Note: the PDK is modified. The flow below ran on ASAP7 with modified .lib files, in which the cells' delays, pin capacitances and power were randomly rescaled. The results are therefore not those of the original ASAP7. The other PDK files (.lef, .gds, wire RC) are unchanged.

### src/rtl/count_tracker_pkg.sv
`default_nettype none
// +-------------------------------------------------------------------------+
// | Module      : count_tracker_pkg                                         |
// | Description : Shared types and constants for the count tracker:          |
// |               FSM state, delta classification and wrap-stat limits.     |
// | Revision    : 1.0 - initial release                                     |
// +-------------------------------------------------------------------------+
package count_tracker_pkg;

    typedef enum logic [0:0] {
        IDLE  = 1'b0,
        TRACK = 1'b1
    } state_t;

    typedef enum logic [1:0] {
        D_HOLD = 2'd0,
        D_INC  = 2'd1,
        D_DEC  = 2'd2,
        D_JUMP = 2'd3
    } delta_t;

    localparam int WRAP_CNT_MAX = 255;

    // Saturating 8-bit increment used by the optional wrap statistics
    function automatic logic [7:0] sat_inc8(input logic [7:0] v);
        return (v == 8'(WRAP_CNT_MAX)) ? v : v + 8'd1;
    endfunction

endpackage
`default_nettype wire

### src/rtl/count_tracker_delta_cls.sv
`default_nettype none
// +-------------------------------------------------------------------------+
// | Module      : cnt_delta_cls                                             |
// | Description : Combinational classifier of the modular step between the  |
// |               previous and current counter samples, plus flags for the  |
// |               max->0 and 0->max wrap boundaries.                        |
// | Revision    : 1.0 - initial release                                     |
// +-------------------------------------------------------------------------+
module cnt_delta_cls
    import count_tracker_pkg::*;
#(
    parameter int CNT_W = 4
) (
    input  logic [CNT_W-1:0] prev,
    input  logic [CNT_W-1:0] cnt_in,
    output delta_t           cls,
    output logic             at_wrap_up,
    output logic             at_wrap_dn
);

    localparam logic [CNT_W-1:0] C_CNT_MAX = '1;
    localparam logic [CNT_W-1:0] C_CNT_ONE = CNT_W'(1);

    logic [CNT_W-1:0] w_delta;

    // Modular difference naturally wraps in CNT_W bits
    assign w_delta = cnt_in - prev;

    // Map the step size onto one of the four tracking actions
    always_comb begin
        cls = D_JUMP;
        if (w_delta == '0) begin
            cls = D_HOLD;
        end else if (w_delta == C_CNT_ONE) begin
            cls = D_INC;
        end else if (w_delta == C_CNT_MAX) begin
            cls = D_DEC;
        end
    end

    assign at_wrap_up = (prev == C_CNT_MAX) && (cnt_in == '0);
    assign at_wrap_dn = (prev == '0) && (cnt_in == C_CNT_MAX);

endmodule
`default_nettype wire

### src/rtl/count_tracker.sv
`default_nettype none
// +-------------------------------------------------------------------------+
// | Module      : count_tracker                                             |
// | Description : Observes a narrow up/down/load counter, infers direction, |
// |               extends it into a wide wrap-aware count and flags wraps   |
// |               and unqualified jumps. Optional wrap statistics port is   |
// |               enabled with COUNT_TRACKER_WRAP_STATS_EN.                 |
// | Revision    : 1.0 - initial release                                     |
// +-------------------------------------------------------------------------+
module count_tracker
    import count_tracker_pkg::*;
#(
    parameter int CNT_W = 4,
    parameter int EXT_W = 12
) (
    input  logic             clk,
    input  logic             rst,
    input  logic [CNT_W-1:0] cnt_in,
    input  logic             cnt_clr,
    input  logic             cnt_ld,
    output logic [EXT_W-1:0] ext_cnt,
    output logic             valid,
    output logic             dir,
    output logic             wrap_up,
    output logic             wrap_dn,
    output logic             jump_err
`ifdef COUNT_TRACKER_WRAP_STATS_EN
    ,
    output logic [7:0]       wrap_cnt
`endif
);

    localparam int C_PAD_W = EXT_W - CNT_W;

    state_t           r_state;
    logic [CNT_W-1:0] r_prev;
    logic [EXT_W-1:0] r_ext;
    logic             r_valid;
    logic             r_dir;
    logic             r_wrap_up;
    logic             r_wrap_dn;
    logic             r_jump_err;
`ifdef COUNT_TRACKER_WRAP_STATS_EN
    logic [7:0]       r_wrap_cnt;
`endif

    delta_t           w_cls;
    logic             w_at_wrap_up;
    logic             w_at_wrap_dn;
    logic [EXT_W-1:0] w_ext_load;

    cnt_delta_cls #(
        .CNT_W (CNT_W)
    ) u_delta_cls (
        .prev       (r_prev),
        .cnt_in     (cnt_in),
        .cls        (w_cls),
        .at_wrap_up (w_at_wrap_up),
        .at_wrap_dn (w_at_wrap_dn)
    );

    // A load or resync replaces only the low bits; the history above is kept
    assign w_ext_load = {r_ext[EXT_W-1:CNT_W], cnt_in};

    // Tracking FSM and all registered outputs
    always_ff @(posedge clk or posedge rst) begin
        if (rst) begin
            r_state    <= IDLE;
            r_prev     <= '0;
            r_ext      <= '0;
            r_valid    <= 1'b0;
            r_dir      <= 1'b1;
            r_wrap_up  <= 1'b0;
            r_wrap_dn  <= 1'b0;
            r_jump_err <= 1'b0;
`ifdef COUNT_TRACKER_WRAP_STATS_EN
            r_wrap_cnt <= '0;
`endif
        end else begin
            r_wrap_up <= 1'b0;
            r_wrap_dn <= 1'b0;
            case (r_state)
                IDLE: begin
                    r_prev  <= cnt_in;
                    r_ext   <= {{C_PAD_W{1'b0}}, cnt_in};
                    r_valid <= 1'b1;
                    r_state <= TRACK;
                end
                TRACK: begin
                    r_prev <= cnt_in;
                    if (cnt_clr) begin
                        r_ext      <= '0;
                        r_jump_err <= 1'b0;
`ifdef COUNT_TRACKER_WRAP_STATS_EN
                        r_wrap_cnt <= '0;
`endif
                    end else if (cnt_ld) begin
                        r_ext <= w_ext_load;
                    end else begin
                        case (w_cls)
                            D_HOLD: begin
                            end
                            D_INC: begin
                                r_ext     <= r_ext + EXT_W'(1);
                                r_dir     <= 1'b1;
                                r_wrap_up <= w_at_wrap_up;
`ifdef COUNT_TRACKER_WRAP_STATS_EN
                                if (w_at_wrap_up) r_wrap_cnt <= sat_inc8(r_wrap_cnt);
`endif
                            end
                            D_DEC: begin
                                r_ext     <= r_ext - EXT_W'(1);
                                r_dir     <= 1'b0;
                                r_wrap_dn <= w_at_wrap_dn;
`ifdef COUNT_TRACKER_WRAP_STATS_EN
                                if (w_at_wrap_dn) r_wrap_cnt <= sat_inc8(r_wrap_cnt);
`endif
                            end
                            default: begin
                                r_jump_err <= 1'b1;
                                r_ext      <= w_ext_load;
                            end
                        endcase
                    end
                end
                default: r_state <= IDLE;
            endcase
        end
    end

    assign ext_cnt  = r_ext;
    assign valid    = r_valid;
    assign dir      = r_dir;
    assign wrap_up  = r_wrap_up;
    assign wrap_dn  = r_wrap_dn;
    assign jump_err = r_jump_err;
`ifdef COUNT_TRACKER_WRAP_STATS_EN
    assign wrap_cnt = r_wrap_cnt;
`endif

endmodule
`default_nettype wire

### config.mk
export PLATFORM = asap7
export DESIGN_NAME = count_tracker
export DESIGN_NICKNAME = d
export VERILOG_FILES = /design/src/rtl/count_tracker_pkg.sv /design/src/rtl/count_tracker_delta_cls.sv /design/src/rtl/count_tracker.sv
export SDC_FILE = /design/constraint.sdc
export NUM_CORES = 1
export LEC_CHECK = 0
export BUFFER_PORTS_ARGS = -buffer_cell BUFx2_ASAP7_75t_R
export CORE_MARGIN = 1
export CORE_UTILIZATION = 57
export CORNER = WC
export DETAILED_ROUTE_END_ITERATION = 10
export PLACE_DENSITY = 0.92
export SLEW_MARGIN = 40
export SYNTH_ARGS = -nofsm -noshare
export SYNTH_HDL_FRONTEND = slang
export SYNTH_SLANG_ARGS = --single-unit
export WC_NLDM_LIB_FILES = /design/modified/asap7sc7p5t_AO_RVT_SS_nldm_211120.lib /design/modified/asap7sc7p5t_INVBUF_RVT_SS_nldm_220122.lib /design/modified/asap7sc7p5t_OA_RVT_SS_nldm_211120.lib /design/modified/asap7sc7p5t_SIMPLE_RVT_SS_nldm_211120.lib /design/modified/asap7sc7p5t_SEQ_RVT_SS_nldm_220123.lib
### constraint.sdc
# times in ps, capacitances in fF
create_clock -name clk -period 1225 [get_ports clk]
set_clock_uncertainty 5 [all_clocks]
set_input_delay 245 -clock clk [delete_from_list [all_inputs] [get_ports clk]]
set_output_delay 245 -clock clk [all_outputs]
set_load 3 [all_outputs]
### asap7_excerpts/config.mk
# From asap7/config.mk (excerpt)
# A value set with ?= is a default, which the design's own settings replace.
export DONT_USE_CELLS          = *x1p*_ASAP7* *xp*_ASAP7*
export DONT_USE_CELLS          += SDF* ICG*
export IO_PLACER_H             ?= M4
export IO_PLACER_V             ?= M5
export PLACE_DENSITY ?= 0.60
export MIN_ROUTING_LAYER       ?= M2
export MIN_CLK_ROUTING_LAYER   ?= M4
export MAX_ROUTING_LAYER       ?= M7
### asap7_excerpts/tech.lef
# From asap7/lef/asap7_tech_1x_201209.lef (excerpt)
LAYER M2
  TYPE ROUTING ;
  DIRECTION HORIZONTAL ;
  WIDTH 0.018 ;
  PITCH 0.045 0.036 ;
END M2
LAYER M3
  TYPE ROUTING ;
  DIRECTION VERTICAL ;
  PITCH 0.036 ;
  WIDTH 0.018 ;
END M3
LAYER M4
  TYPE ROUTING ;
  DIRECTION HORIZONTAL ;
  PITCH 0.048 ;
  WIDTH 0.024 ;
END M4
LAYER M5
  TYPE ROUTING ;
  DIRECTION VERTICAL ;
  PITCH 0.048 ;
  WIDTH 0.024 ;
END M5
LAYER M6
  TYPE ROUTING ;
  DIRECTION HORIZONTAL ;
  PITCH 0.064 ;
  WIDTH 0.032 ;
END M6
LAYER M7
  TYPE ROUTING ;
  DIRECTION VERTICAL ;
  PITCH 0.064 ;
  WIDTH 0.032 ;
  TYPE ROUTING ;
  DIRECTION VERTICAL ;
END M7
# From asap7/lef/asap7sc7p5t_28_R_1x_220121a.lef (excerpt)
SITE asap7sc7p5t
  CLASS CORE ;
  SIZE 0.054 BY 0.270 ;
END asap7sc7p5t
### asap7_excerpts/setRC.tcl
# From asap7/setRC.tcl (excerpt)
# kohm/um and fF/um, for estimates until the routed wires are extracted.
set_layer_rc -layer M2 -resistance 4.62311E-02 -capacitance 1.84542E-01
set_layer_rc -layer M3 -resistance 3.63251E-02 -capacitance 1.53955E-01
set_layer_rc -layer M4 -resistance 2.03083E-02 -capacitance 1.89434E-01
set_layer_rc -layer M5 -resistance 1.93005E-02 -capacitance 1.71593E-01
set_layer_rc -layer M6 -resistance 1.18619E-02 -capacitance 1.76146E-01
set_layer_rc -layer M7 -resistance 1.25311E-02 -capacitance 1.47030E-01
set_wire_rc -signal -resistance 3.23151E-02 -capacitance 1.73323E-01
set_wire_rc -clock -resistance 5.13971E-02 -capacitance 1.44549E-01
### asap7_excerpts/modified/cells.lib
/* modified .lib: these are not the original PDK's values */
/* Excerpt of the modified library that the flow read. Cells: for some kinds of gate, the type with
   the most total area after synthesis of run 1. Some cells of the worst setup path after synthesis
   of run 1 are included. Delay tables are given for some arcs of that path, cut to the rows and
   columns near its slews and loads. Of an arc's conditions, only those that set its delay on the
   path are kept. Further tables are examples, with their first few index points only. All files
   have the units and conditions of the first. Everything else is left out. */
/* /design/modified/asap7sc7p5t_AO_RVT_SS_nldm_211120.lib (modified) */
library (asap7sc7p5t_AO_RVT_SS_nldm_211120) {
  delay_model : table_lookup;
  capacitive_load_unit (1,ff);
  leakage_power_unit : "1pW";
  time_unit : "1ps";
  voltage_unit : "1V";
  nom_voltage : 0.63;
  lu_table_template (delay_template_7x7_x1) {
    variable_1 : input_net_transition;
    variable_2 : total_output_net_capacitance;
  }
  cell (AO21x1_ASAP7_75t_R) {
    area : 0.08748;
    leakage_power () {
      value : 2106.15;
    }
    pin (Y) {
      direction : output;
      function : "(A1 * A2) + (B)";
      max_capacitance : 46.08;
      timing () {
        related_pin : "A1";
        timing_sense : positive_unate;
        timing_type : combinational;
        cell_rise (delay_template_7x7_x1) {
          index_1 ("5, 10, 20");
          index_2 ("0.72, 1.44");
          values ( \
            "22.8133, 27.6678", \
            "23.9807, 28.8381", \
            "26.2386, 31.0643" \
          );
        }
      }
    }
    pin (A1) {
      direction : input;
      capacitance : 0.45791;
    }
    pin (A2) {
      direction : input;
      capacitance : 0.470144;
    }
    pin (B) {
      direction : input;
      capacitance : 0.470935;
    }
  }
}
/* /design/modified/asap7sc7p5t_INVBUF_RVT_SS_nldm_220122.lib (modified) */
library (asap7sc7p5t_INVBUF_RVT_SS_nldm_211120) {
  lu_table_template (delay_template_7x7_x1) {
    variable_1 : input_net_transition;
    variable_2 : total_output_net_capacitance;
  }
  power_lut_template (power_template_7x7_x1) {
    variable_1 : input_transition_time;
    variable_2 : total_output_net_capacitance;
  }
  cell (BUFx2_ASAP7_75t_R) {
    area : 0.0729;
    leakage_power () {
      value : 3224.89;
    }
    pin (Y) {
      direction : output;
      function : "A";
      max_capacitance : 92.16;
    }
    pin (A) {
      direction : input;
      capacitance : 0.55715;
    }
  }
  cell (BUFx3_ASAP7_75t_R) {
    area : 0.08748;
    pin (Y) {
      direction : output;
      function : "A";
      max_capacitance : 92.16;
      timing () {
        related_pin : "A";
        timing_sense : positive_unate;
        timing_type : combinational;
        cell_fall (delay_template_7x7_x1) {
          index_1 ("5, 10, 20, 40");
          index_2 ("2.88, 5.76, 11.52");
          values ( \
            "26.7787, 32.159, 41.6303", \
            "28.3276, 33.6859, 43.1786", \
            "31.8025, 37.1739, 46.6745", \
            "38.3831, 43.7748, 53.2715" \
          );
        }
      }
    }
    pin (A) {
      direction : input;
      capacitance : 0.646478;
    }
  }
  cell (INVx1_ASAP7_75t_R) {
    area : 0.04374;
    leakage_power () {
      value : 1272.88;
    }
    pin (Y) {
      direction : output;
      function : "!A";
      max_capacitance : 46.08;
      internal_power () {
        related_pin : "A";
        rise_power (power_template_7x7_x1) {
          index_1 ("5, 10, 20");
          index_2 ("0.72, 1.44, 2.88");
          values ( \
            "0.0814966, 0.0827547, 0.0836491", \
            "0.079167, 0.0809602, 0.0820145", \
            "0.0764975, 0.0777373, 0.0790585" \
          );
        }
      }
    }
    pin (A) {
      direction : input;
      capacitance : 0.497739;
    }
  }
  cell (INVx5_ASAP7_75t_R) {
    area : 0.10206;
    pin (Y) {
      direction : output;
      function : "!A";
      max_capacitance : 184.32;
      timing () {
        related_pin : "A";
        timing_sense : negative_unate;
        timing_type : combinational;
        cell_fall (delay_template_7x7_x1) {
          index_1 ("20, 40");
          index_2 ("2.88, 5.76");
          values ( \
            "10.8424, 14.0813", \
            "14.5032, 19.1695" \
          );
        }
      }
    }
    pin (A) {
      direction : input;
      capacitance : 2.3201;
    }
  }
}
/* /design/modified/asap7sc7p5t_OA_RVT_SS_nldm_211120.lib (modified) */
library (asap7sc7p5t_OA_RVT_SS_nldm_211120) {
  lu_table_template (delay_template_7x7_x1) {
    variable_1 : input_net_transition;
    variable_2 : total_output_net_capacitance;
  }
  cell (OA21x2_ASAP7_75t_R) {
    area : 0.10206;
    leakage_power () {
      value : 3793.43;
    }
    pin (Y) {
      direction : output;
      function : "(A1 * B) + (A2 * B)";
      max_capacitance : 92.16;
      timing () {
        related_pin : "A2";
        timing_sense : positive_unate;
        timing_type : combinational;
        cell_rise (delay_template_7x7_x1) {
          index_1 ("10, 20, 40");
          index_2 ("1.44, 2.88, 5.76");
          values ( \
            "53.557, 63.5413, 80.9504", \
            "59.21, 69.0927, 86.4697", \
            "70.0802, 79.9203, 97.2414" \
          );
        }
      }
    }
    pin (A1) {
      direction : input;
      capacitance : 0.482225;
    }
    pin (A2) {
      direction : input;
      capacitance : 0.510349;
    }
    pin (B) {
      direction : input;
      capacitance : 0.499712;
    }
  }
}
/* /design/modified/asap7sc7p5t_SIMPLE_RVT_SS_nldm_211120.lib (modified) */
library (asap7sc7p5t_SIMPLE_RVT_SS_nldm_211120) {
  lu_table_template (delay_template_7x7_x1) {
    variable_1 : input_net_transition;
    variable_2 : total_output_net_capacitance;
  }
  power_lut_template (power_template_7x7_x1) {
    variable_1 : input_transition_time;
    variable_2 : total_output_net_capacitance;
  }
  cell (AND4x1_ASAP7_75t_R) {
    area : 0.10206;
    leakage_power () {
      value : 2697.63;
    }
    pin (Y) {
      direction : output;
      function : "(A * B * C * D)";
      max_capacitance : 46.08;
      timing () {
        related_pin : "D";
        timing_sense : positive_unate;
        timing_type : combinational;
        cell_rise (delay_template_7x7_x1) {
          index_1 ("160, 320");
          index_2 ("0.72, 1.44, 2.88");
          values ( \
            "73.182, 81.0471, 94.2965", \
            "87.644, 96.1905, 109.944" \
          );
        }
      }
    }
    pin (A) {
      direction : input;
      capacitance : 0.54753;
    }
    pin (B) {
      direction : input;
      capacitance : 0.505832;
    }
    pin (C) {
      direction : input;
      capacitance : 0.502236;
    }
    pin (D) {
      direction : input;
      capacitance : 0.521216;
    }
  }
  cell (FAx1_ASAP7_75t_R) {
    area : 0.20412;
    leakage_power () {
      value : 7961.17;
    }
    pin (CON) {
      direction : output;
      function : "(!A * !B) + (!A * !CI) + (!B * !CI)";
      max_capacitance : 46.08;
      timing () {
        related_pin : "CI";
        timing_sense : negative_unate;
        timing_type : combinational;
        when : "(!A * B)";
        cell_rise (delay_template_7x7_x1) {
          index_1 ("20, 40, 80");
          index_2 ("0.72, 1.44, 2.88, 5.76, 11.52");
          values ( \
            "48.3395, 62.7203, 90.8911, 146.616, 257.529", \
            "57.6201, 71.7862, 100.243, 155.763, 266.689", \
            "73.9886, 90.8149, 118.969, 175.017, 285.961" \
          );
        }
      }
    }
    pin (SN) {
      direction : output;
      function : "(A * B * !CI) + (A * !B * CI) + (!A * B * CI) + (!A * !B * !CI)";
      max_capacitance : 46.08;
    }
    pin (A) {
      direction : input;
      capacitance : 1.41239;
    }
    pin (B) {
      direction : input;
      capacitance : 1.54541;
    }
    pin (CI) {
      direction : input;
      capacitance : 1.17272;
    }
  }
  cell (NAND2x1_ASAP7_75t_R) {
    area : 0.08748;
    leakage_power () {
      value : 1999;
    }
    pin (Y) {
      direction : output;
      function : "(!A) + (!B)";
      max_capacitance : 46.08;
      timing () {
        related_pin : "A";
        timing_sense : negative_unate;
        timing_type : combinational;
        cell_rise (delay_template_7x7_x1) {
          index_1 ("5, 10, 20");
          index_2 ("0.72, 1.44, 2.88");
          values ( \
            "18.7193, 24.6549, 36.2761", \
            "20.7755, 26.7621, 38.4314", \
            "25.1995, 31.1498, 42.8196" \
          );
        }
      }
    }
    pin (A) {
      direction : input;
      capacitance : 0.693674;
    }
    pin (B) {
      direction : input;
      capacitance : 0.693333;
    }
  }
  cell (NOR2x1_ASAP7_75t_R) {
    area : 0.08748;
    leakage_power () {
      value : 2245.2;
    }
    pin (Y) {
      direction : output;
      function : "(!A * !B)";
      max_capacitance : 46.08;
      timing () {
        related_pin : "A";
        timing_sense : negative_unate;
        timing_type : combinational;
        cell_rise (delay_template_7x7_x1) {
          index_1 ("5, 10, 20");
          index_2 ("0.72, 1.44");
          values ( \
            "17.152, 22.8716", \
            "19.1595, 24.9215", \
            "22.6347, 28.4398" \
          );
        }
      }
    }
    pin (A) {
      direction : input;
      capacitance : 0.68635;
    }
    pin (B) {
      direction : input;
      capacitance : 0.697627;
    }
  }
  cell (OR3x1_ASAP7_75t_R) {
    area : 0.08748;
    pin (Y) {
      direction : output;
      function : "(A) + (B) + (C)";
      max_capacitance : 46.08;
      timing () {
        related_pin : "B";
        timing_sense : positive_unate;
        timing_type : combinational;
        cell_rise (delay_template_7x7_x1) {
          index_1 ("10, 20, 40, 80");
          index_2 ("1.44, 2.88, 5.76");
          values ( \
            "38.361, 51.929, 78.6031", \
            "43.3653, 56.9454, 83.6518", \
            "51.9585, 65.5354, 92.2641", \
            "63.3491, 77.0236, 103.897" \
          );
        }
      }
    }
    pin (A) {
      direction : input;
      capacitance : 0.593113;
    }
    pin (B) {
      direction : input;
      capacitance : 0.551775;
    }
    pin (C) {
      direction : input;
      capacitance : 0.552338;
    }
  }
  cell (OR4x1_ASAP7_75t_R) {
    area : 0.10206;
    leakage_power () {
      value : 1539.1;
    }
    pin (Y) {
      direction : output;
      function : "(A) + (B) + (C) + (D)";
      max_capacitance : 46.08;
    }
    pin (A) {
      direction : input;
      capacitance : 0.598307;
    }
    pin (B) {
      direction : input;
      capacitance : 0.55067;
    }
    pin (C) {
      direction : input;
      capacitance : 0.546321;
    }
    pin (D) {
      direction : input;
      capacitance : 0.566942;
    }
  }
  cell (TIEHIx1_ASAP7_75t_R) {
    area : 0.04374;
    leakage_power () {
      value : 2.38118;
    }
    pin (H) {
      direction : output;
      function : "1";
    }
  }
  cell (XNOR2x2_ASAP7_75t_R) {
    area : 0.16038;
    leakage_power () {
      value : 6855.12;
    }
    pin (Y) {
      direction : output;
      function : "(A * B) + (!A * !B)";
      max_capacitance : 92.16;
      timing () {
        related_pin : "B";
        timing_sense : positive_unate;
        timing_type : combinational;
        when : "A";
        cell_rise (delay_template_7x7_x1) {
          index_1 ("5, 10, 20, 40");
          index_2 ("1.44, 2.88");
          values ( \
            "30.2527, 35.8501", \
            "31.6998, 37.2917", \
            "34.7549, 40.3336", \
            "41.2333, 46.7781" \
          );
        }
      }
      timing () {
        related_pin : "B";
        timing_sense : negative_unate;
        timing_type : combinational;
        when : "!A";
        cell_rise (delay_template_7x7_x1) {
          index_1 ("10, 20, 40");
          index_2 ("1.44, 2.88");
          values ( \
            "41.1894, 46.1126", \
            "43.974, 48.8897", \
            "49.261, 54.185" \
          );
        }
      }
      internal_power () {
        related_pin : "B";
        when : "!A";
        rise_power (power_template_7x7_x1) {
          index_1 ("5, 10, 20");
          index_2 ("1.44, 2.88");
          values ( \
            "0.333997, 0.338762", \
            "0.330941, 0.335606", \
            "0.327926, 0.332618" \
          );
        }
      }
    }
    pin (A) {
      direction : input;
      capacitance : 0.911213;
    }
    pin (B) {
      direction : input;
      capacitance : 0.867379;
    }
  }
}
/* /design/modified/asap7sc7p5t_SEQ_RVT_SS_nldm_220123.lib (modified) */
library (asap7sc7p5t_SEQ_RVT_SS_nldm_220123) {
  lu_table_template (delay_template_7x7) {
    variable_1 : input_net_transition;
    variable_2 : total_output_net_capacitance;
  }
  power_lut_template (passive_power_template_7x1) {
    variable_1 : input_transition_time;
  }
  cell (DFFASRHQNx1_ASAP7_75t_R) {
    area : 0.37908;
    leakage_power () {
      value : 8809.66;
    }
    pin (QN) {
      direction : output;
      function : "IQN";
      max_capacitance : 46.08;
      timing () {
        related_pin : "CLK";
        timing_sense : non_unate;
        timing_type : rising_edge;
        cell_rise (delay_template_7x7) {
          index_1 ("5, 10");
          index_2 ("0.72, 1.44, 2.88");
          values ( \
            "132.724, 147.034, 170.763", \
            "135.965, 150.302, 174.024" \
          );
        }
      }
    }
    pin (CLK) {
      direction : input;
      capacitance : 0.373225;
      internal_power () {
        when : "(!D * !RESETN * !SETN * !QN)";
        rise_power (passive_power_template_7x1) {
          index_1 ("5, 10, 20");
          values ( \
            "0.210145, 0.208589, 0.206124" \
          );
        }
      }
    }
    pin (D) {
      direction : input;
      capacitance : 0.453917;
    }
    pin (RESETN) {
      direction : input;
      capacitance : 0.605461;
    }
    pin (SETN) {
      direction : input;
      capacitance : 0.882713;
    }
    ff (IQN,IQNN) {
      clear : "!SETN";
      clocked_on : "CLK";
      next_state : "!D";
      preset : "!RESETN";
    }
  }
}
(results with the modified .lib)
# Word-level counts from Yosys, hierarchy flattened
# Cells that the tools add are included.
dict set report word_totals {
  output_inout_bits 17
  ff_bits 22
  word_cells 57
  input_bits 8
}
dict set report op_classes {
  n_eq_ne 12
  n_addsub 3
  reduce_logical 11
  n_mux 19
  bitwise 3
}
# operator count
set op_table {}
lappend op_table {{12-bit one-hot mux with 3 select lines} 1}
lappend op_table {{12-bit two-way mux} 2}
lappend op_table {{12-bit one-hot mux with 2 select lines} 1}
lappend op_table {{12-bit by 1-bit adder with 12-bit output, second input constant} 1}
lappend op_table {{4-bit equality test, second input constant} 3}
lappend op_table {{4-bit zero test} 3}
lappend op_table {{1-bit two-way mux} 12}
lappend op_table {{12-bit by 1-bit subtractor with 12-bit output, second input constant} 1}
lappend op_table {{3-bit inequality test, second input constant} 2}
lappend op_table {{3-bit AND reduction} 2}
lappend op_table {{4-bit by 1-bit equality test with 1-bit output, second input constant} 1}
lappend op_table {{2-bit two-way mux} 2}
lappend op_table {{4-bit by 2-bit inequality test with 1-bit output, second input constant} 1}
lappend op_table {{4-bit inequality test, second input constant} 1}
lappend op_table {{4-bit AND reduction} 1}
lappend op_table {{4-bit subtractor} 1}
lappend op_table {{1-bit inverter} 3}
lappend op_table {{3-bit OR reduction} 1}
lappend op_table {{2-bit by 1-bit equality test with 1-bit output, second input constant} 1}
lappend op_table {{2-bit equality test, second input constant} 1}
lappend op_table {{1-bit logical AND} 2}
lappend op_table {{2-bit zero test} 1}
lappend op_table {{2-bit by 1-bit inequality test with 1-bit output, second input constant} 1}
lappend op_table {{2-bit inequality test, second input constant} 1}
lappend op_table {{2 further kinds} 2}

# Logic depth before layout (Yosys ltp)
# Gate-level depths: netlist of run 1.
dict set report depth {
  word_depth 10
  depth_mapped 15
  mapped_depth_nobuf 13
}

# Modules after synthesis
# Synthesis of run 1 repeated with hierarchy kept, for this count alone.
dict set report hier_totals {
  cells_unflattened 207
  area_unflattened_um2 27.104
}
# mod instances area_each_um2 cells_each seq_area_each_um2
set by_module_without_submodules {}
lappend by_module_without_submodules {count_tracker 1 23.153 173 8.340}
lappend by_module_without_submodules {cnt_delta_cls 1 3.951 34 0.000}

# Worst setup path after synthesis of run 1
# OpenSTA, ideal clock, no wires.
dict set report synth_timing {
  kind {input -> register}
  startpoint {input cnt_in[0]}
  endpoint {register r_ext[10], in the netlist ext_cnt[10]}
  t_arrival_ps 1002.9
  path_stages 14
  setup_time_ps 61.2
  setup_slack_ps 155.9
  cell_sequence {OR2x2 -> FAx1 -> XNOR2x2 -> XNOR2x2 -> OR3x1 -> OR2x6 -> INVx5 -> BUFx3 -> FAx1 -> AND4x1 -> AND4x1 -> OA21x2 -> XNOR2x2 -> AND2x2}
}
dict set report synth_between {
  elab_chain_len 10
}
# element line
set synth_lines {}
lappend synth_lines {{start, declared} count_tracker.sv:18} ;# input logic [CNT_W-1:0] cnt_in,
lappend synth_lines {{4-bit subtractor (*)} count_tracker_delta_cls.sv:27} ;# assign w_delta = cnt_in - prev;
lappend synth_lines {{4-bit equality test} count_tracker_delta_cls.sv:36} ;# end else if (w_delta == C_CNT_MAX) begin
lappend synth_lines {{1-bit two-way mux} count_tracker_delta_cls.sv:36}
lappend synth_lines {{2-bit two-way mux} count_tracker_delta_cls.sv:34} ;# end else if (w_delta == C_CNT_ONE) begin
lappend synth_lines {{2-bit two-way mux (*)} count_tracker_delta_cls.sv:32} ;# if (w_delta == '0) begin
lappend synth_lines {{2-bit equality test (tied with other cells)} count_tracker.sv:100} ;# case (w_cls)
lappend synth_lines {{12-bit one-hot mux with 3 select lines} count_tracker.sv:100}
lappend synth_lines {{12-bit two-way mux} count_tracker.sv:97} ;# end else if (cnt_ld) begin
lappend synth_lines {{12-bit two-way mux} count_tracker.sv:91} ;# if (cnt_clr) begin
lappend synth_lines {{12-bit one-hot mux with 2 select lines} count_tracker.sv:82} ;# case (r_state)
lappend synth_lines {{end signal, assigned} count_tracker.sv:85} ;# r_ext <= {{C_PAD_W{1'b0}}, cnt_in};
lappend synth_lines {{end signal, assigned} count_tracker.sv:98} ;# r_ext <= w_ext_load;
lappend synth_lines {{end signal, assigned} count_tracker.sv:104} ;# r_ext <= r_ext + EXT_W'(1);
lappend synth_lines {{end, declared} count_tracker.sv:37} ;# logic [EXT_W-1:0] r_ext;
# Mark *: on every way between the ends. The rest lies on a longest branch, timed or not. The select of a mux whose other input is x is not followed.
# A chain may end at the register's enable or synchronous reset.

# Final worst setup path of run 1
dict set report layout_timing {
  startpoint {register r_prev[0]}
  endpoint {register r_ext[10], in the netlist ext_cnt[10]}
}
dict set report layout_between {
  elab_chain_len 10
}
# element line
set layout_lines {}
lappend layout_lines {{start, declared} count_tracker.sv:36} ;# logic [CNT_W-1:0] r_prev;
lappend layout_lines {{start signal, assigned} count_tracker.sv:84} ;# r_prev <= cnt_in;
lappend layout_lines {{start signal, assigned} count_tracker.sv:90} ;# r_prev <= cnt_in;
lappend layout_lines {{4-bit subtractor (*)} count_tracker_delta_cls.sv:27}
lappend layout_lines {{4-bit equality test} count_tracker_delta_cls.sv:36}
lappend layout_lines {{1-bit two-way mux} count_tracker_delta_cls.sv:36}
lappend layout_lines {{2-bit two-way mux} count_tracker_delta_cls.sv:34}
lappend layout_lines {{2-bit two-way mux (*)} count_tracker_delta_cls.sv:32}
lappend layout_lines {{2-bit equality test (tied with other cells)} count_tracker.sv:100}
lappend layout_lines {{12-bit one-hot mux with 3 select lines} count_tracker.sv:100}
lappend layout_lines {{12-bit two-way mux} count_tracker.sv:97}
lappend layout_lines {{12-bit two-way mux} count_tracker.sv:91}
lappend layout_lines {{12-bit one-hot mux with 2 select lines} count_tracker.sv:82}
# Marks and branches as above.

# The excerpt's cells in the synthesized netlist of run 1
# cell count area_um2
set synth_cells_by_type {}
lappend synth_cells_by_type {DFFASRHQNx1 22 8.340}
lappend synth_cells_by_type {XNOR2x2 8 1.283}
lappend synth_cells_by_type {INVx1 26 1.137}
lappend synth_cells_by_type {OA21x2 11 1.123}
lappend synth_cells_by_type {AND4x1 10 1.021}
lappend synth_cells_by_type {NOR2x1 10 0.875}
lappend synth_cells_by_type {AO21x1 9 0.787}
lappend synth_cells_by_type {OR4x1 7 0.714}
lappend synth_cells_by_type {OR3x1 5 0.437}
lappend synth_cells_by_type {FAx1 2 0.408}
lappend synth_cells_by_type {BUFx2 3 0.219}
lappend synth_cells_by_type {NAND2x1 2 0.175}
lappend synth_cells_by_type {INVx5 1 0.102}
lappend synth_cells_by_type {BUFx3 1 0.087}
lappend synth_cells_by_type {TIEHIx1 1 0.044}
lappend synth_cells_by_type {{types not in the excerpt (18)} 46 5.555}
lappend synth_cells_by_type {{all cells} 164 22.307}

# Slew, load and delay along the worst setup path after synthesis of run 1
# OpenSTA, ideal clock, no wires.
dict set report synth_path_start {
  kind {input -> register}
  port_arrival_ps 245.0
}
# cell arc edge_in_out input_transition_ps fanout output_load_fF cell_delay_ps
set synth_path_arcs {}
lappend synth_path_arcs {OR2x2 {B -> Y} {fall -> fall} 0.0 2 1.72 49.7}
lappend synth_path_arcs {FAx1 {CI -> CON} {fall -> rise} 30.8 1 0.87 56.3}
lappend synth_path_arcs {XNOR2x2 {B -> Y} {rise -> fall} 126.9 1 0.78 69.0}
lappend synth_path_arcs {XNOR2x2 {B -> Y} {fall -> rise} 16.4 3 1.59 43.5}
lappend synth_path_arcs {OR3x1 {B -> Y} {rise -> rise} 21.6 4 2.50 54.1}
lappend synth_path_arcs {OR2x6 {B -> Y} {rise -> rise} 60.4 7 5.33 73.0}
lappend synth_path_arcs {INVx5 {A -> Y} {rise -> fall} 32.9 8 5.22 16.6}
lappend synth_path_arcs {BUFx3 {A -> Y} {fall -> fall} 17.0 10 6.25 36.9}
lappend synth_path_arcs {FAx1 {CI -> CON} {fall -> rise} 26.6 5 3.13 98.9}
lappend synth_path_arcs {AND4x1 {D -> Y} {rise -> rise} 185.3 3 1.44 83.4}
lappend synth_path_arcs {AND4x1 {B -> Y} {rise -> rise} 41.4 1 0.51 54.9}
lappend synth_path_arcs {OA21x2 {A2 -> Y} {rise -> rise} 23.5 1 0.87 57.2}
lappend synth_path_arcs {XNOR2x2 {B -> Y} {rise -> rise} 26.8 1 0.48 33.3}
lappend synth_path_arcs {AND2x2 {B -> Y} {rise -> rise} 14.3 1 0.45 31.2}
dict set report synth_path_end {
  t_arrival_ps 1002.9
  required_ps 1158.8
  setup_slack_ps 155.9
}

(results with the modified .lib)
==> impl_metrics.py, run 1 <==
metrics = {
    "setup_path": {
        "r2r_end": "ext_cnt[10]",
        "cp-end-kind": "flip-flop",
        "critPathRequiredTime_ps": 1247,
        "slowest_stage": "DFFASRHQNx1",
        "crit_cells": 15,
        "critical_path.cell_chain": "OR2x2, FAx1, XNOR2x2, XNOR2x2, OR3x1, OR2x6, INVx5, FAx1, BUFx2, BUFx2, NOR2x1, AND4x1, OA21x2, XNOR2x2, AND2x2",
        "ff2ff_setup_slack_ps": 155,
        "cp_slowest_stage_delay_ps": 210,
        "arrival_ps": 1092,
        "crit_family": "simple AND/OR/NAND/NOR gates",
        "crit_fanout": 17,
        "path_buf_inv": 3,
        "path_class": "flip-flop to flip-flop",
        "endpoint": "ext_cnt[10]",
        "cpMostUsedCell": "XNOR2x2",
        "reg2reg_depth": 15,
        "startpoint": "r_prev[0]",
        "setup.worst_path.start_class": "flip-flop",
        "r2r_start": "r_prev[0]",
    },
    "pwr": {
        "power_frac_seq_pct": 43.5,
        "p_per_area_nw_per_um2": 1150,
        "combPwrFrac_pct": 35.4,
        "swShare_pct": 38.6,
        "ir_drop_mv": 0.455,
        "p_clk_share_pct": 21.1,
        "leakagePower_nw": 519,
        "netSwitchingPower_w": 0.0000120,
        "p_int_w": 0.0000185,
    },
    "floorplanning": {
        "num_rows": 22,
        "die_width_um": 8.26,
        "io_pins": 25,
        "fp.dieArea_um2": 68.1,
        "floorplan.initialDensity_pct": 60.5,
        "core_area_um2": 36.9,
        "die_h_um": 8.26,
    },
    "placed_design": {
        "dpl_worst_slack_ps": 109,
        "routabilityCongestion": 0.484,
        "dp_hpwl_um": 324,
        "port-buffer-count": 24,
    },
    "global_route": {
        "grt_pass1_vias": 1575,
        "grt_pass1_wl_um": 702,
        "grt_start_max_net_pins": 23,
        "grt.overflow.total": 0,
        "grt_use_total_pct": 8.01,
    },
    "clock_tree": {
        "postCtsHoldBufs": 0,
        "clock-sinks": 22,
        "cts_tree": "built",
        "cts_resized": 0,
        "root_buffer": "BUFx2",
        "path_clk_slew_ps": 54,
        "cts_buffer_depth": 2,
        "insertion_delay_ps": 67,
        "htreeDepth": 1,
        "postCtsSetupBuffers": 0,
        "cts_made_buffers": 3,
    },
    "synth": {
        "yosys.area.top_type_share_pct": 37.4,
        "synth_cell_types": 33,
        "async_reset_ff_share_pct": 100,
        "ys_ff_latch": 22,
        "synthFlopType": "DFFASRHQNx1",
        "synth_area_leaders": "DFFASRHQNx1, XNOR2x2, INVx1, OA21x2, AND4x1",
        "ys_seq_area_share_pct": 37.4,
        "synth_top_area_cell": "DFFASRHQNx1",
        "yosysMostFrequentCell": "INVx1",
        "postSynthCellCount": 164,
        "synth_area_um2": 22.3,
        "yosys_warnings": 1,
        "synth_common_cells": "INVx1, DFFASRHQNx1, OA21x2, AND4x1, NOR2x1",
        "synth.avg_cell_area_um2": 0.136,
    },
    "sta": {
        "setup_violations": 0,
        "setup_slack_ps": 155,
        "hold_ws_ps": 121,
        "drv_slew": 0,
        "tightest_slew_ps": 172,
        "timing.final.crit_period_ps": 1070,
        "slew_headroom_pct": 46.2,
        "fmax_mhz": 935,
        "period_share_pct": 87.3,
        "fin_setup_tns_ps": 0,
        "hold_violations": 0,
        "rsz0062_at_grt": "false",
    },
    "drt": {
        "drc_errors": 0,
        "drtIter0Drc": 77,
        "m3_length_um": 214,
        "drt-total-wl_um": 429,
        "wire_per_inst_um": 1.64,
        "routed.top_layer": "M5",
        "vias_per_cell": 6.83,
        "first_pass_iters": 2,
        "drt-m2-wl_um": 144,
        "wl_m4_um": 56,
        "vias": 1782,
        "detail-route-antenna-nets": 0,
    },
    "min_path": {
        "hold_class": "flip-flop to flip-flop",
    },
    "cells_and_area": {
        "num_antenna_cells": 0,
        "syn2layout_area_growth_pct": 20.2,
        "fin_nets": 228,
        "drive_gt1_share_pct": 34.6,
    },
    "status": {
        "status": "complete, no violations",
    },
    "flow_run": {
        "drv_cap": 0,
    },
}
-- layout make-up --
cell class / count / area (um2)
Multi-Input combinational cell: 110 / 12.4
Fill cell: 192 / 10.1
Sequential cell: 22 / 8.34
Timing Repair Buffer: 31 / 2.26
Tap cell: 44 / 1.28
Inverter: 27 / 1.25
Tie cell: 23 / 1.01
Clock buffer: 3 / 0.219
Clock inverter: 1 / 0.0729
-- cell usage in the layout (no fill, tap or decap), types with 2 or more instances in the layout --
cell         count
AND2x2           6
AND3x1           7
AND4x1          10
AND5x1           4
AO21x1           9
AO221x1          2
AO32x1           2
AOI22x1          4
BUFx2           34
DFFASRHQNx1     22
FAx1             2
INVx1           25
NAND2x1          2
NOR2x1          10
NOR3x1           2
OA211x2          5
OA21x2          11
OAI21x1          3
OR3x1            5
OR4x1            7
TIEHIx1         23
XNOR2x2          8
XOR2x2           3
-- stage by stage --
stage               utilization, %  area, um2  instances  total power, W
finish                        72.7       26.8        261       0.0000310
global route                  72.7       26.8        261       0.0000322
CTS                           71.9       26.5        257       0.0000309
detailed placement            71.1       26.2        253       0.0000245
global placement              70.7       26.1        251       0.0000243
floorplan                        -       23.3        186       0.0000223
-- kinds of logic after synthesis --
logic type	count (synthesis)	synth area share (%)
AO/OA/AOI/OAI	38	19.0
flip-flops	22	37.4
other	1	0.196
adder cells (fa/ha/maj)	2	1.83
AND/OR/NAND/NOR	58	25.9
XOR/XNOR	12	8.69
buffers and inverters	31	6.93
-- routing by layer --
metal,global-route usage (%),up-vias
M1,-,659
M3,17.0,148
M5,1.93,0
M6,0,0
M7,0,-
M2,17.5,954
M4,2.46,21
-- flip-flops by register name, indices dropped and copies added, names as in the netlist --
register / flops
ext_cnt: 12
r_prev: 4
dir: 1
jump_err: 1
r_state: 1
valid: 1
wrap_dn: 1
wrap_up: 1
-- power by group through the flow --
| stage | logic, W | clock network (W) | registers [W] |
|---|---|---|---|
| 6_report | 0.0000109 | 0.00000655 | 0.0000135 |
| 3_5_place_dp | 0.0000107 | 0 | 0.0000138 |
| 3_3_place_gp | 0.0000105 | 0 | 0.0000139 |
| 2_1_floorplan | 0.00000861 | 0 | 0.0000137 |
| 4_1_cts | 0.0000107 | 0.00000674 | 0.0000135 |
| 5_1_grt | 0.0000114 | 0.00000722 | 0.0000136 |
-- how the worst min path moves through the flow --
stage	startpoint	end	cells past startpoint	slack (ps)
5_1_grt	valid	valid	1	127
6_report	valid	valid	1	121
3_3_place_gp	valid	valid	1	125
3_5_place_dp	valid	valid	1	124
4_1_cts	valid	valid	1	122
2_1_floorplan	valid	valid	1	118
Note: power is estimated with default switching activity, not from simulation.
==> run 2: changes to the inputs <==
--- a/config.mk
+++ b/config.mk
@@ -10,8 +10,8 @@
 export CORE_UTILIZATION = 57
 export CORNER = WC
 export DETAILED_ROUTE_END_ITERATION = 10
-export PLACE_DENSITY = 0.92
-export SLEW_MARGIN = 40
+export PLACE_DENSITY = 0.89
+export SLEW_MARGIN = 20
 export SYNTH_ARGS = -nofsm -noshare
 export SYNTH_HDL_FRONTEND = slang
 export SYNTH_SLANG_ARGS = --single-unit
(results with the modified .lib)
==> impl_metrics.py, run 2 (same netlist as run 1, synthesis figures left out) <==
metrics = {
    "setup_path": {
        "startpoint": "r_prev[1]",
        "ff2ff_setup_slack_ps": 145,
        "crit_family": "simple AND/OR/NAND/NOR gates",
        "critical_path.cell_chain": "OA211x2, OR3x1, XNOR2x1, OR2x6, INVx5, FAx1, AND4x1, AND5x1, OA211x2, AO21x1",
        "setup.worst_path.start_class": "flip-flop",
        "path_buf_inv": 1,
        "cpMostUsedCell": "OA211x2",
        "slowest_stage": "DFFASRHQNx1",
        "path_class": "flip-flop to flip-flop",
        "critPathRequiredTime_ps": 1246,
        "arrival_ps": 1101,
        "crit_fanout": 17,
        "r2r_start": "r_prev[1]",
        "cp-end-kind": "flip-flop",
        "cp_slowest_stage_delay_ps": 237,
    },
    "floorplanning": {
        "die_width_um": 8.26,
        "io_pins": 25,
        "core_area_um2": 36.9,
        "die_h_um": 8.26,
        "floorplan.initialDensity_pct": 60.5,
        "num_rows": 22,
        "fp.dieArea_um2": 68.1,
    },
    "drt": {
        "detail-route-antenna-nets": 0,
        "first_pass_iters": 3,
        "vias_per_cell": 7.10,
        "drtIter0Drc": 56,
        "vias": 1818,
        "wire_per_inst_um": 1.79,
        "drc_errors": 0,
        "drt-total-wl_um": 457,
    },
    "cells_and_area": {
        "num_antenna_cells": 0,
        "syn2layout_area_growth_pct": 18.9,
        "fin_nets": 223,
        "final_common_cell": "BUFx2",
        "mostFrequentLayoutCells": "BUFx2, INVx1, TIEHIx1, DFFASRHQNx1, OA21x2",
        "drive_gt1_share_pct": 32.5,
        "final_area_um2": 26.5,
        "largest_register_ffs": 12,
    },
    "pwr": {
        "total_power_w": 0.0000311,
        "ir_drop_mv": 0.422,
        "p_per_area_nw_per_um2": 1170,
        "leakagePower_nw": 511,
    },
    "sta": {
        "tightest_slew_ps": 241,
        "fin_setup_tns_ps": 0,
        "slew_headroom_pct": 24.7,
        "rsz0062_at_grt": "false",
        "drv_slew": 0,
        "timing.final.crit_period_ps": 1080,
        "hold_violations": 0,
        "setup_violations": 0,
        "period_share_pct": 88.2,
        "fmax_mhz": 926,
        "hold_ws_ps": 125,
    },
    "global_route": {
        "grt_pass1_wl_um": 758,
        "grt_start_max_net_pins": 23,
        "grt_pass1_vias": 1629,
        "grt_use_total_pct": 8.60,
        "grt.overflow.total": 0,
    },
    "placed_design": {
        "routabilityCongestion": 0.516,
        "port-buffer-count": 24,
        "placed_area_um2": 26.0,
        "dp_hpwl_um": 339,
    },
    "min_path": {
        "hold_class": "input pin to asynchronous set/reset pin",
    },
    "clock_tree": {
        "cts_buffer_depth": 2,
        "postCtsHoldBufs": 0,
        "cts_tree": "built",
        "path_clk_slew_ps": 57,
        "postCtsSetupBuffers": 0,
        "insertion_delay_ps": 69,
        "cts_made_buffers": 3,
        "htreeDepth": 1,
        "root_buffer": "BUFx2",
        "clock-sinks": 22,
        "cts_resized": 0,
    },
    "status": {
        "status": "complete, no violations",
    },
    "flow_run": {
        "drv_cap": 0,
    },
}
[run 2: final timing paths]
check	endpoint	cells after the start
worst max-delay path	ext_cnt[8]	10
worst min-delay path	wrap_up	2
worst max register to register	ext_cnt[8]	10
worst min register to register	valid	1
max in group asynchronous	dir	3
min in group clk	valid	1
[run 2: cell type report]
cell class	instances	area, um2
tie	23	1.01
sequential	22	8.34
clock buffer	3	0.219
timing repair buffer	26	1.98
inverter	27	1.24
fill	178	10.4
clock inverter	1	0.0729
tap	44	1.28
multi-input combinational	110	12.4
[run 2: where the power goes]
group	internal (W)	switching [W]	total (W)
clock network	0.00000170	0.00000494	0.00000665
registers	0.0000124	0.00000125	0.0000137
logic	0.00000434	0.00000594	0.0000107
[run 2: metal layers]
layer	part of all wire, %	vias up	wire length, um	track usage, %
M1	-	650	-	-
M2	33	989	150	19.0
M3	52	159	238	18.3
M4	12	20	53	1.90
M5	3.3	0	15	2.45
M6	0	0	0	0
M7	0	-	0	0
[run 2: stage by stage]
stage | std cells | utilization [%] | setup slack [ps]
2_1_floorplan | 186 | - | 156
3_3_place_gp | 250 | 70.5 | 121
3_5_place_dp | 250 | 70.5 | 97.2
4_1_cts | 254 | 71.3 | 152
5_1_grt | 256 | 71.9 | 107
6_report | 256 | 71.9 | 145
[run 2: worst register-to-register path, stage delays in order, from the launching register on]
cell	delay (ps)
DFFASRHQNx1	237
OA211x2	173
OR3x1	81
XNOR2x1	46
OR2x6	79
INVx5	26
FAx1	116
AND4x1	90
AND5x1	82
OA211x2	77
AO21x1	25
==> run 3: changes to the inputs <==
--- a/config.mk
+++ b/config.mk
@@ -6,11 +6,13 @@
 export NUM_CORES = 1
 export LEC_CHECK = 0
 export BUFFER_PORTS_ARGS = -buffer_cell BUFx2_ASAP7_75t_R
-export CORE_MARGIN = 1
+export CORE_ASPECT_RATIO = 0.9
+export CORE_MARGIN = 2
 export CORE_UTILIZATION = 57
 export CORNER = WC
 export DETAILED_ROUTE_END_ITERATION = 10
 export PLACE_DENSITY = 0.89
+export RECOVER_POWER = 100
 export SLEW_MARGIN = 20
 export SYNTH_ARGS = -nofsm -noshare
 export SYNTH_HDL_FRONTEND = slang
(results with the modified .lib)
==> impl_metrics.py, run 3 (same netlist as run 1, synthesis figures left out) <==
metrics = {
    "status": {
        "status": "complete, no violations",
    },
    "drt": {
        "drc_errors": 0,
        "wire_per_inst_um": 1.74,
        "first_pass_iters": 4,
        "drtIter0Drc": 66,
        "detail-route-antenna-nets": 0,
        "vias": 1722,
        "drt-total-wl_um": 439,
        "vias_per_cell": 6.83,
    },
    "cells_and_area": {
        "largest_register_ffs": 12,
        "final_common_cell": "BUFx2",
        "mostFrequentLayoutCells": "BUFx2, INVx1, TIEHIx1, DFFASRHQNx1, OA21x2",
        "drive_gt1_share_pct": 31.9,
        "final_core_util_pct": 70.4,
        "num_antenna_cells": 0,
        "fin_nets": 221,
        "syn2layout_area_growth_pct": 17.0,
    },
    "setup_path": {
        "arrival_ps": 1116,
        "cpMostUsedCell": "AND4x1",
        "reg2reg_depth": 11,
        "r2r_start": "r_prev[1]",
        "critical_path.cell_chain": "OA211x2, OR3x1, XNOR2x1, OR2x2, INVx5, FAx1, AND4x1, AND4x1, OA21x2, XNOR2x2, AND2x2",
        "ff2ff_setup_slack_ps": 128,
        "path_buf_inv": 1,
        "critPathRequiredTime_ps": 1244,
        "setup.worst_path.start_class": "flip-flop",
        "path_class": "flip-flop to flip-flop",
        "crit_cells": 11,
        "crit_family": "simple AND/OR/NAND/NOR gates",
        "cp_slowest_stage_delay_ps": 235,
        "r2r_end": "ext_cnt[10]",
        "cp-end-kind": "flip-flop",
        "crit_fanout": 17,
        "startpoint": "r_prev[1]",
        "slowest_stage": "DFFASRHQNx1",
    },
    "sta": {
        "hold_violations": 0,
        "tightest_slew_ps": 231,
        "setup_slack_ps": 128,
        "period_share_pct": 89.6,
        "timing.final.crit_period_ps": 1097,
        "drv_slew": 0,
        "setup_violations": 0,
        "fin_setup_tns_ps": 0,
        "rsz0062_at_grt": "false",
        "fmax_mhz": 911,
        "slew_headroom_pct": 27.7,
    },
    "min_path": {
        "hold_start": "valid",
        "min_path_cells": 1,
        "hold_end": "valid",
        "hold_class": "flip-flop to flip-flop",
    },
    "floorplanning": {
        "floorplan.initialDensity_pct": 60.2,
        "fp.dieArea_um2": 105,
        "die_h_um": 9.94,
        "core_area_um2": 37.0,
        "io_pins": 25,
        "num_rows": 21,
        "die_width_um": 10.6,
    },
    "clock_tree": {
        "cts_buffer_depth": 2,
        "htreeDepth": 1,
        "postCtsSetupBuffers": 0,
        "cts_tree": "built",
        "cts_made_buffers": 3,
        "insertion_delay_ps": 65,
        "cts_resized": 0,
        "path_clk_slew_ps": 49,
        "root_buffer": "BUFx2",
        "postCtsHoldBufs": 0,
        "clock-sinks": 22,
    },
    "global_route": {
        "grt_start_max_net_pins": 23,
        "grt.overflow.total": 0,
        "grt_pass1_wl_um": 703,
        "grt_use_total_pct": 5.01,
        "grt_pass1_vias": 1522,
    },
    "pwr": {
        "p_per_area_nw_per_um2": 1170,
        "ir_drop_mv": 0.390,
        "leakagePower_nw": 499,
    },
    "placed_design": {
        "dpl_worst_slack_ps": 94.6,
        "port-buffer-count": 24,
        "routabilityCongestion": 0.510,
        "dp_hpwl_um": 341,
    },
    "flow_run": {
        "drv_cap": 0,
    },
}
-- run 3: worst register-to-register path, stage by stage (launching register included) --
cell and delay (ps):
DFFASRHQNx1 235, OA211x2 175, OR3x1 81, XNOR2x1 42, OR2x2 90, INVx5 35, FAx1 116, AND4x1 90
AND4x1 59, OA21x2 62, XNOR2x2 34, AND2x2 32
-- run 3: power breakdown --
group,total (W),switching [W],leakage [nW],internal [W]
Sequential,0.0000137,0.00000120,105,0.0000124
Combinational,0.0000102,0.00000566,386,0.00000415
Clock,0.00000651,0.00000437,7.26,0.00000213
Total,0.0000304,0.0000112,499,0.0000187
-- run 3: layout make-up --
class | instances | area, um2
Multi-Input combinational cell | 110 | 12.2
Tie cell | 23 | 1.01
Fill cell | 197 | 10.9
Inverter | 27 | 1.24
Clock buffer | 4 | 0.306
Tap cell | 42 | 1.22
Sequential cell | 22 | 8.34
Timing Repair Buffer | 24 | 1.75
-- run 3: metal layers --
layer / routed length (um) / up-vias / GRT usage, %
M1: - / 648 / -
M2: 163 / 927 / 11.6
M3: 214 / 128 / 9.89
M4: 50 / 19 / 1.66
M5: 11 / 0 / 1.22
M6: 0 / 0 / 0
M7: 0 / - / 0
-- run 3: metrics by stage --
step / std cells / hold slack (ps) / total power [W] / instance area (um2)
final: 252 / 124 / 0.0000304 / 26.1
after floorplan: 186 / 118 / 0.0000223 / 23.3
after CTS: 252 / 124 / 0.0000309 / 26.2
after detailed placement: 248 / 126 / 0.0000244 / 25.9
after global routing: 252 / 130 / 0.0000317 / 26.1
after global placement: 248 / 124 / 0.0000243 / 25.9
-- run 3: worst max-delay path by stage --
stage                     slack (ps)     endpoint
after CTS                        154  ext_cnt[10]
final                            128  ext_cnt[10]
after global placement           120  ext_cnt[10]
after floorplan                  156  ext_cnt[10]
after global routing              91  ext_cnt[10]
after detailed placement          95  ext_cnt[10]
